### config.mk
export PLATFORM = asap7
export DESIGN_NAME = multi_chan_conditioner
export DESIGN_NICKNAME = d
export VERILOG_FILES = /design/src/rtl/chan_cond_pkg.sv /design/src/rtl/chan_cond_lane.sv /design/src/rtl/multi_chan_conditioner.sv
export SDC_FILE = /design/constraint.sdc
export NUM_CORES = 1
export LEC_CHECK = 0
export BUFFER_PORTS_ARGS = -buffer_cell BUFx4_ASAP7_75t_R
export CAP_MARGIN = 20
export CORE_UTILIZATION = 50
export CORNER = WC
export DETAILED_ROUTE_END_ITERATION = 12
export GPL_ROUTABILITY_DRIVEN = 0
export PLACE_DENSITY = 0.7
export SETUP_SLACK_MARGIN = 10.0
export SLEW_MARGIN = 5
export SYNTH_ARGS = -nofsm -noshare
export SYNTH_HDL_FRONTEND = slang
export SYNTH_SLANG_ARGS = --single-unit
export TNS_END_PERCENT = 100
### constraint.sdc
# times in ps, capacitances in fF
create_clock -name clk -period 870 [get_ports clk]
set_input_delay 174 -clock clk [delete_from_list [all_inputs] [get_ports clk]]
set_output_delay 174 -clock clk [all_outputs]
set_load 10 [all_outputs]
### src/rtl/chan_cond_pkg.sv
// Shared definitions for the multi-channel input conditioner.
//
// Provides the per-channel output mode encoding and the output-mode
// selection function used by every lane. Mode codes are 2 bits wide and
// are applied per channel from the top-level mode bus.
package chan_cond_pkg;

  typedef enum logic [1:0] {
    MODE_LEVEL  = 2'd0,
    MODE_RISE   = 2'd1,
    MODE_FALL   = 2'd2,
    MODE_TOGGLE = 2'd3
  } mode_e;

  // Next value of a lane's output register.
  //   md      : output mode of the lane
  //   upd     : a new debounced level is accepted on this edge
  //   st_next : debounced level after this edge (equals the new level when upd)
  //   cur     : present output register value (TOGGLE keeps it as its base)
  function automatic logic next_out(mode_e md, logic upd, logic st_next, logic cur);
    logic r;
    r = st_next;
    case (md)
      MODE_LEVEL:  r = st_next;
      MODE_RISE:   r = upd & st_next;
      MODE_FALL:   r = upd & ~st_next;
      MODE_TOGGLE: r = cur ^ (upd & st_next);
      default:     r = st_next;
    endcase
    return r;
  endfunction

endpackage

### src/rtl/chan_cond_lane.sv
// One channel of the input conditioner: synchroniser, debounce filter and
// mode-selected output register.
//
// Ports
//   clk   in  1  rising-edge clock
//   rst   in  1  synchronous active-high reset, clears all lane state
//   raw   in  1  raw asynchronous input
//   mode  in  2  output mode (LEVEL / RISE / FALL / TOGGLE)
//   out   out 1  conditioned output, registered
//   chg   out 1  one-cycle pulse on every accepted level change, registered
module chan_cond_lane
  import chan_cond_pkg::*;
#(
  parameter int SYNC_STAGES = 2,
  parameter int DEB_CYC     = 4,
  parameter int CNT_W       = $clog2(DEB_CYC + 1)
) (
  input  logic       clk,
  input  logic       rst,
  input  logic       raw,
  input  logic [1:0] mode,
  output logic       out,
  output logic       chg
);

  localparam logic [CNT_W-1:0] CNT_LAST = CNT_W'(DEB_CYC - 1);

  logic [SYNC_STAGES-1:0] sync_p0;
  logic                   s_p0;
  logic                   st_p1;
  logic [CNT_W-1:0]       cnt_p1;
  logic                   upd;
  logic                   st_next;
  logic [CNT_W-1:0]       cnt_next;
  logic                   out_p2;
  logic                   chg_p2;

  // Stage 0: synchroniser chain, bit 0 samples the asynchronous input.
  always_ff @(posedge clk) begin
    if (rst) begin
      sync_p0 <= '0;
    end else begin
      sync_p0[0] <= raw;
      for (int i = 1; i < SYNC_STAGES; i++) begin
        sync_p0[i] <= sync_p0[i-1];
      end
    end
  end

  assign s_p0 = sync_p0[SYNC_STAGES-1];

  // Stage 1: debounce. cnt_p1 holds how many consecutive cycles the
  // synchronised level has differed from the stable level; the level is
  // accepted on the DEB_CYC-th such cycle. Any return to the stable level
  // discards the partial count.
  always_comb begin
    upd      = 1'b0;
    st_next  = st_p1;
    cnt_next = '0;
    if (s_p0 != st_p1) begin
      if (cnt_p1 == CNT_LAST) begin
        upd     = 1'b1;
        st_next = s_p0;
      end else begin
        cnt_next = cnt_p1 + CNT_W'(1);
      end
    end
  end

  always_ff @(posedge clk) begin
    if (rst) begin
      st_p1  <= 1'b0;
      cnt_p1 <= '0;
    end else begin
      st_p1  <= st_next;
      cnt_p1 <= cnt_next;
    end
  end

  // Stage 2: output register, driven from the acceptance decision of the
  // same edge so the mode outputs line up with chg.
  always_ff @(posedge clk) begin
    if (rst) begin
      out_p2 <= 1'b0;
      chg_p2 <= 1'b0;
    end else begin
      out_p2 <= next_out(mode_e'(mode), upd, st_next, out_p2);
      chg_p2 <= upd;
    end
  end

  assign out = out_p2;
  assign chg = chg_p2;

endmodule

### src/rtl/multi_chan_conditioner.sv
// Parametrised N-channel input conditioner for raw asynchronous inputs
// (buttons, external strobes). Each channel is synchronised, debounced and
// presented in its selected output mode; channels are fully independent.
//
// Parameters
//   NCH          number of channels (>= 1)
//   SYNC_STAGES  synchroniser flops per channel (>= 1)
//   DEB_CYC      consecutive differing cycles needed to accept a level (>= 1)
//
// Ports
//   clk     in  1      rising-edge clock
//   rst     in  1      synchronous active-high reset
//   in_ch   in  NCH    raw inputs, bit i = channel i
//   mode    in  2*NCH  per-channel mode, bits [2i+1:2i]
//   out_ch  out NCH    conditioned outputs, registered
//   chg     out NCH    per-channel accepted-change pulses, registered
module multi_chan_conditioner
  import chan_cond_pkg::*;
#(
  parameter int NCH         = 3,
  parameter int SYNC_STAGES = 2,
  parameter int DEB_CYC     = 4
) (
  input  logic             clk,
  input  logic             rst,
  input  logic [NCH-1:0]   in_ch,
  input  logic [2*NCH-1:0] mode,
  output logic [NCH-1:0]   out_ch,
  output logic [NCH-1:0]   chg
);

  localparam int CNT_W = $clog2(DEB_CYC + 1);

  for (genvar i = 0; i < NCH; i++) begin : g_lane
    chan_cond_lane #(
      .SYNC_STAGES(SYNC_STAGES),
      .DEB_CYC    (DEB_CYC),
      .CNT_W      (CNT_W)
    ) u_lane (
      .clk (clk),
      .rst (rst),
      .raw (in_ch[i]),
      .mode(mode[2*i +: 2]),
      .out (out_ch[i]),
      .chg (chg[i])
    );
  end

endmodule
==> impl_metrics.csv, run 1 <==
group,metric,value,unit
timing,layout_setup_ws,454,ps
grt,grt_pass1_vias,912,
final_layout,final.fill_count,165,
cts,cts_setup_buffers,0,
route,m4_length,21,um
timing,period_minus_slack,416,ps
grt,grt_pass1_wl,367,um
final_layout,diodes,0,
worst_setup_path,ff2ff_setup_slack,552,ps
cts,clock_latency,70,ps
worst_setup_path,cp_top_family,"buffers and inverters",
cts,postCtsResizedCells,0,
route,wirelength_m2,92,um
route,via_count,963,
timing,rsz0062_at_grt,"no",
worst_setup_path,crit_type,"reg -> out",
pwr,swShare,0.221,
synth,synth_compound_area_frac,0.161,
synth,yosysMostFrequentCell,"DFFHQNx1",
floorplan,pin_count,17,
job,max_cap_violations,0,
timing,slew_viol_final,0,
hold_path,min_to,"g_lane[1].u_lane.sync_p0[1]",
final_layout,area_delta_synth_final,13.2,%
timing,slew_headroom,0.348,
cts,cts.path.max_buffers,2,
timing,period_share,0.479,
hold_path,min_path_type,"reg -> reg",
pwr,leakage,227,nW
cts,cts_root_buf,"BUFx2",
cts,ctsHoldBuffers,0,
pwr,switchingPower,8.70,uW
synth,syn-num-nets,135,
timing,fmax,2400,MHz
synth,synth-xor-area-share,0.0581,
pwr,peakVddDrop,1.35,mV
synth,synthFlopType,"DFFHQNx1",
timing,fin_tns_setup,0,ps
timing,finalSetupViolations,0,
timing,hold_viol,0,
floorplan,coreArea,32.5,sq um
synth,ys_ff_latch,24,
pwr,pwr-share-seq,0.666,
pwr,p_clk_frac,0.247,
synth,yosys.area_share.simple,0.262,
worst_setup_path,crit_arrival,242,ps
floorplan,die_height,7.75,um
cts,cts_sinks,24,
place,pre_cts_ws,404,ps
route,routedWlPerCell,1.22,um
synth,seq_area_frac_synth,0.423,
worst_setup_path,critPathBufInv,2,
synth,synth_top_area_frac,0.423,
status,status,"completed",
synth,synth_fa_ha_area_frac,0,
cts,cts_buffers,3,
cts,path_clk_slew,57,ps
grt,grt_max_degree,22,
synth,async_flop_share,0,
synth,syn_inst,124,
synth,synth_top_area_cell,"DFFHQNx1",
floorplan,initial_core_util,0.510,
grt,grt_usage,0.0480,
synth,synth_area_leaders,"DFFHQNx1 42%, AND3x1 6.3%, AOI211x1 6.3%",
route,dr_wl_m3,90,um
synth,post_synth_num_cell_types,18,
synth,synth_area,16.5,sq um
floorplan,fp.dieW,7.75,um
hold_path,min_delay_path_depth,1,
worst_setup_path,worstSetupStartpointType,"register",
route,dr.pass1.iters,2,
pwr,p_int,30.5,uW
worst_setup_path,timing.rr.start,"g_lane[2].u_lane.cnt_p1[0]",
place,dpl.cell_count,170,
cts,cts_tree,"done",
synth,syn_area_per_cell,0.133,sq um
final_layout,nNetsFinal,144,
worst_setup_path,cpMaxStageDelayCell,"DFFHQNx1",
worst_setup_path,max_stage_delay,84,ps
worst_setup_path,reg2reg_to,"g_lane[2].u_lane.out",
final_layout,drive_gt1_frac,0.351,
route,ant_nets,0,
floorplan,row_count,21,
floorplan,dieArea,60.1,sq um
synth,yosysWarnings,1,
pwr,power,39.4,uW
final_layout,finalNonFillerCells,173,
hold_path,worstHoldStart,"g_lane[1].u_lane.sync_p0[0]",
synth,synth_common_cells,"24 x DFFHQNx1, 16 x INVx1, 12 x AND3x1",
route,wl,211,um
place,dpl.hpwl,165,um
route,drc,0,
worst_setup_path,path_max_fanout,3,
cts,htreeDepth,1,
timing,fin_skew,6.67,ps
worst_setup_path,crit_required,696,ps
route,drt_iter0_markers,31,
place,place.port_buffers,16,
route,via_per_inst,5.57,
worst_setup_path,path_cells,"INVx1 > BUFx4",
synth,synth_comb_area_leader,"simple AND/OR/NAND/NOR gates",
pwr,combPwrFrac,0.087,
worst_setup_path,reg2reg_depth,4,
timing,worst_pin_slew,209,ps
pwr,power_density,2100,nW/um^2
grt,gr-total-overflow,0,
worst_setup_path,end_kind,"primary output",
placed cells by master (no fill, tap or decap):
cell | netlist | final
AND5x1 | 3 | 3
NOR2x1 | 6 | 6
INVx1 | 16 | 16
OA21x2 | 3 | 3
AND3x1 | 12 | 12
XOR2x2 | 6 | 6
DFFHQNx1 | 24 | 24
OR4x1 | 3 | 3
OR3x1 | 6 | 6
AND2x2 | 6 | 6
NAND2x1 | 6 | 6
OA211x2 | 3 | 3
AO31x2 | 3 | 3
BUFx2 | 11 | 3
BUFx4 | 0 | 16
OR2x2 | 6 | 6
AOI211x1 | 6 | 6
AO21x1 | 3 | 3
worst register-to-register path, stage by stage, from the launching register on:
cell and delay (ps):
DFFHQNx1 108, OR2x2 53, OR4x1 68, AND5x1 43, OR3x1 45
state kept, by name, summed over array words and instances, names as in the netlist:
name and flops:
g_lane.u_lane.st_p1 3, g_lane.u_lane.chg 3, g_lane.u_lane.sync_p0 6, g_lane.u_lane.out 3, g_lane.u_lane.cnt_p1 9
power groups by stage:
stage / clock network (mW) / logic [mW] / registers [mW]
after global placement: 0 / 0.00342 / 0.0274
after floorplan: 0 / 0.00226 / 0.0273
after CTS: 0.0100 / 0.00346 / 0.0263
after global routing: 0.0107 / 0.00359 / 0.0263
after detailed placement: 0 / 0.00344 / 0.0274
final: 0.00973 / 0.00343 / 0.0263
final cells by class:
cell class                      count  area, sq um  area share
Multi-Input combinational cell     72         7.96       0.425
Sequential cell                    24         7.00       0.374
Timing Repair Buffer               16         1.63      0.0872
Tap cell                           42         1.22      0.0654
Inverter                           16        0.700      0.0374
Clock buffer                        3        0.219      0.0117
cell families after synthesis:
logic type	Yosys count
and+or+nand+nor	48
buffers and inverters	28
DFF	24
AOI/OAI and AO/OA	18
xor gates and xnor gates	6
worst max-delay path by stage:
stage | startpoint | endpoint | slack (ps) | cells after the start
3_5_place_dp | rst | g_lane[2].u_lane.out | 404 | 4
3_3_place_gp | rst | g_lane[1].u_lane.out | 409 | 4
6_report | g_lane[1].u_lane.out | out_ch[1] | 454 | 2
2_1_floorplan | rst | g_lane[0].u_lane.out | 483 | 5
4_1_cts | g_lane[1].u_lane.out | out_ch[1] | 450 | 2
5_1_grt | g_lane[1].u_lane.out | out_ch[1] | 441 | 2
metal layers:
metal / part of all wire / GRT usage / vias to the layer above
M1: - / - / 421
M5: 0.033 / 0.0225 / 0
M2: 0.44 / 0.108 / 488
M7: 0 / 0 / -
M4: 0.10 / 0.0231 / 12
M3: 0.43 / 0.0846 / 42
M6: 0 / 0 / 0
metrics by stage:
stage / util / hold slack, ps / area, sq um
5_1_grt: 0.577 / 64.0 / 18.7
6_report: 0.577 / 61.3 / 18.7
3_3_place_gp: 0.571 / 71.0 / 18.5
2_1_floorplan: - / 66.7 / 16.5
3_5_place_dp: 0.571 / 69.5 / 18.5
4_1_cts: 0.577 / 62.2 / 18.7
Power figures use the tool's default switching activity.
==> run 2: changes to the inputs <==
- clock period: 870 -> 420 ps (I/O delays scaled with it)
==> impl_metrics.csv, run 2 (same netlist as run 1, synthesis figures left out) <==
group,metric,value,unit
status,status,"completed",
timing,hold-worst-slack,34.9,ps
place,pre_cts_ws,69.7,ps
timing,fin_tns_setup,0,ps
route,drt_iter0_markers,15,
cts,cts_tree,"done",
timing,worst_pin_slew,78.2,ps
cts,cts_sinks,24,
cts,htreeDepth,1,
timing,slew_headroom,0.756,
grt,grt_max_degree,16,
route,ant_nets,0,
final_layout,final_cell_mix,"24 x DFFHQNx1, 16 x INVx1, 16 x BUFx4",
final_layout,regMostFlops,"g_lane.u_lane.cnt_p1",
cts,postCtsResizedCells,0,
timing,finalSetupViolations,0,
timing,period_minus_slack,330,ps
cts,cts_root_buf,"BUFx2",
job,max_cap_violations,0,
timing,layout_setup_ws,89.6,ps
worst_setup_path,worstSetupStartpointType,"register",
pwr,power_density,4320,nW/um^2
floorplan,dieArea,60.1,sq um
final_layout,largest_reg_flops,9,
final_layout,nNetsFinal,145,
timing,fmax,3030,MHz
grt,gr-total-overflow,0,
final_layout,final_common_cell,"DFFHQNx1",
final_layout,final.fill_count,169,
final_layout,final_util,0.580,
final_layout,diodes,0,
place,place.port_buffers,16,
route,routed.top_layer,"M5",
floorplan,initial_core_util,0.510,
timing,period_share,0.787,
timing,fin_skew,6.47,ps
grt,grt_pass1_vias,924,
floorplan,coreArea,32.5,sq um
cts,cts_buffers,3,
worst_setup_path,crit_required,336,ps
timing,hold_viol,0,
cts,cts_setup_buffers,0,
floorplan,fp.dieW,7.75,um
place,dpl.hpwl,170,um
route,via_per_inst,5.45,
route,via_count,949,
worst_setup_path,crit_type,"reg -> out",
route,dr_wl_m3,93,um
route,routedWlPerCell,1.22,um
cts,cts.path.max_buffers,2,
worst_setup_path,path_max_fanout,3,
floorplan,die_height,7.75,um
route,wirelength_m2,92,um
floorplan,row_count,21,
hold_path,min_path_type,"in -> reg",
pwr,peakVddDrop,2.55,mV
route,m4_length,19,um
pwr,leakage,229,nW
final_layout,top_regs,"g_lane.u_lane.cnt_p1: 9 flops, g_lane.u_lane.sync_p0: 6 flops",
grt,grt_usage,0.0497,
cts,ctsHoldBuffers,0,
worst_setup_path,end_kind,"primary output",
final_layout,drive_gt1_frac,0.356,
grt,grt_pass1_wl,375,um
route,dr.pass1.iters,2,
cts,path_clk_slew,57,ps
final_layout,area_delta_synth_final,13.7,%
route,drc,0,
timing,rsz0062_at_grt,"no",
floorplan,pin_count,17,
route,wl,212,um
cts,clock_latency,70,ps
timing,slew_viol_final,0,
worst_setup_path,crit_arrival,246,ps
-- run 2: path summary, 6_finish.rpt --
| path | startpoint | cells past startpoint | end | slack [ps] |
|---|---|---|---|---|
| worst max-delay path | g_lane[1].u_lane.out | 2 | out_ch[1] | 90 |
| worst min-delay path | rst | 2 | g_lane[2].u_lane.sync_p0[1] | 35 |
| worst max register to register | g_lane[2].u_lane.cnt_p1[0] | 4 | g_lane[2].u_lane.out | 106 |
| worst min register to register | g_lane[1].u_lane.sync_p0[0] | 1 | g_lane[1].u_lane.sync_p0[1] | 61 |
-- run 2: routing by layer --
metal / vias up / GRT usage
M4: 9 / 0.0210
M7: - / 0
M2: 479 / 0.112
M1: 423 / -
M5: 0 / 0.0218
M6: 0 / 0
M3: 38 / 0.0911
-- run 2: cell type report --
cell class | count | area [sq um] | area share
Sequential cell | 24 | 7.00 | 0.372
Multi-Input combinational cell | 72 | 7.96 | 0.423
Clock buffer | 3 | 0.219 | 0.0116
Timing Repair Buffer | 17 | 1.72 | 0.0914
Tap cell | 42 | 1.22 | 0.0651
Inverter | 16 | 0.700 | 0.0372
-- run 2: per-stage QoR --
| step | total power [mW] | cell area (sq um) | std cells |
|---|---|---|---|
| after floorplan | 0.0611 | 16.5 | 124 |
| after global placement | 0.0637 | 18.6 | 171 |
| after detailed placement | 0.0637 | 18.6 | 171 |
| after CTS | 0.0822 | 18.8 | 174 |
| after global routing | 0.0843 | 18.8 | 174 |
| final | 0.0814 | 18.8 | 174 |
-- run 2: report_power, final --
| group | switching (mW) | internal, mW | leakage [nW] |
|---|---|---|---|
| logic | 0.00292 | 0.00394 | 164 |
| registers | 0.000740 | 0.0535 | 62.1 |
| clock network | 0.0142 | 0.00581 | 2.83 |
| total | 0.0178 | 0.0633 | 229 |
-- run 2: worst max-delay path: stages, from the launching register on --
cell,delay [ps]
DFFHQNx1,84
INVx1,30
BUFx4,61
==> run 3: changes to the inputs <==
- clock period: 420 -> 340 ps (I/O delays scaled with it)
==> impl_metrics.csv, run 3 (same netlist as run 1, synthesis figures left out) <==
group,metric,value,unit
grt,grt_pass1_vias,1018,
pwr,leakage,238,nW
route,m4_length,19,um
worst_setup_path,cpMaxStageDelayCell,"DFFHQNx1",
timing,hold_viol,0,
pwr,swShare,0.222,
final_layout,area_delta_synth_final,16.6,%
final_layout,seqCellArea,7.00,sq um
cts,ctsHoldBuffers,0,
grt,gr-total-overflow,0,
timing,period_share,0.925,
timing,finalSetupViolations,0,
cts,htreeDepth,1,
grt,grt_pass1_wl,397,um
route,dr.pass1.iters,2,
timing,slew_headroom,0.790,
grt,grt_usage,0.0517,
cts,cts_buffers,3,
route,routedWlPerCell,1.26,um
timing,slew_viol_final,0,
floorplan,dieArea,60.1,sq um
status,status,"completed",
place,dpl.hpwl,179,um
cts,cts.path.max_buffers,2,
route,routed.top_layer,"M5",
worst_setup_path,path_max_fanout,3,
pwr,power_density,5240,nW/um^2
cts,cts_sinks,24,
timing,period_minus_slack,315,ps
timing,fmax,3180,MHz
route,drt_iter0_markers,38,
worst_setup_path,worstSetupStartpointType,"register",
pwr,switchingPower,22.4,uW
pwr,p_int,78.5,uW
floorplan,row_count,21,
cts,cts_root_buf,"BUFx2",
final_layout,drive_gt1_frac,0.384,
worst_setup_path,crit_type,"reg -> out",
final_layout,regMostFlops,"g_lane.u_lane.cnt_p1",
final_layout,nNetsFinal,151,
timing,fin_skew,6.56,ps
floorplan,pin_count,17,
cts,cts_setup_buffers,0,
final_layout,multi_input_area,7.96,sq um
timing,worst_pin_slew,67.3,ps
route,wirelength_m2,90,um
timing,rsz0062_at_grt,"no",
final_layout,largest_reg_flops,9,
route,via_count,988,
floorplan,coreArea,32.5,sq um
worst_setup_path,crit_arrival,247,ps
place,place.port_buffers,16,
floorplan,fp.dieW,7.75,um
final_layout,final.fill_count,171,
pwr,pwr-share-seq,0.662,
cts,clock_latency,70,ps
pwr,combPwrFrac,0.091,
route,drc,0,
worst_setup_path,crit_required,272,ps
worst_setup_path,max_stage_delay,85,ps
pwr,p_clk_frac,0.247,
pwr,peakVddDrop,2.98,mV
route,dr_wl_m3,106,um
route,via_per_inst,5.49,
final_layout,final_area,19.3,sq um
cts,cts_tree,"done",
route,ant_nets,0,
grt,grt_max_degree,22,
final_layout,final_cell_mix,"24 x DFFHQNx1, 16 x INVx1, 16 x BUFx4",
hold_path,min_path_type,"in -> reg",
worst_setup_path,path_cells,"INVx1 > BUFx4",
final_layout,diodes,0,
place,dpl_cell_area,19.1,sq um
cts,path_clk_slew,57,ps
job,max_cap_violations,0,
floorplan,initial_core_util,0.510,
route,wl,226,um
cts,postCtsResizedCells,0,
timing,fin_tns_setup,0,ps
final_layout,top_regs,"g_lane.u_lane.cnt_p1: 9 flops, g_lane.u_lane.sync_p0: 6 flops",
worst_setup_path,end_kind,"primary output",
final_layout,final_common_cell,"DFFHQNx1",
floorplan,die_height,7.75,um
-- run 3: cell types whose count changed in the layout (fill, tap and decap cells not counted) --
cell and change:
BUFx2 +6, BUFx3 -1, BUFx5 +1
-- run 3: final cells by class --
cell class	instances	share of cell area
timing repair buffer	23	0.113
multi-input combinational	72	0.413
inverter	16	0.0363
clock buffer	3	0.0113
tap	42	0.0635
sequential	24	0.363
-- run 3: metal layers --
layer	vias to the layer above	track usage
M7	-	0
M5	0	0.0262
M2	505	0.105
M6	0	0
M1	435	-
M4	8	0.0196
M3	40	0.104
-- run 3: worst max-delay path, delay by kind of cell (launching register included) --
| family | cells | cell delay, ps |
|---|---|---|
| buf+inv | 2 | 91 |
| flops | 1 | 85 |
-- run 3: stage by stage --
step / total power [mW] / utilization / setup WS, ps / hold WS, ps / instances
after floorplan: 0.0754 / - / 41.7 / 66.7 / 124
after global placement: 0.0789 / 0.588 / 37.9 / 67.9 / 177
after detailed placement: 0.0790 / 0.588 / 33.8 / 67.9 / 177
after CTS: 0.102 / 0.594 / 21.7 / 16.3 / 180
after global routing: 0.104 / 0.594 / 12.1 / 13.5 / 180
final: 0.101 / 0.594 / 25.3 / 18.9 / 180
-- run 3: final timing paths --
check	slack [ps]	start	endpoint	cells after the start
setup reg to reg	33	g_lane[1].u_lane.cnt_p1[1]	g_lane[1].u_lane.out	4
hold reg to reg	67	g_lane[1].u_lane.sync_p0[0]	g_lane[1].u_lane.sync_p0[1]	1
setup / recovery	25	g_lane[1].u_lane.out	out_ch[1]	2
hold / removal	19	rst	g_lane[2].u_lane.sync_p0[1]	2
-- run 3: power by group through the flow --
stage / registers [mW] / logic, mW / clock network, mW
detailed placement: 0.0698 / 0.00927 / 0
global route: 0.0671 / 0.00961 / 0.0275
floorplan: 0.0698 / 0.00555 / 0
global placement: 0.0698 / 0.00918 / 0
finish: 0.0669 / 0.00925 / 0.0249
CTS: 0.0670 / 0.00929 / 0.0259
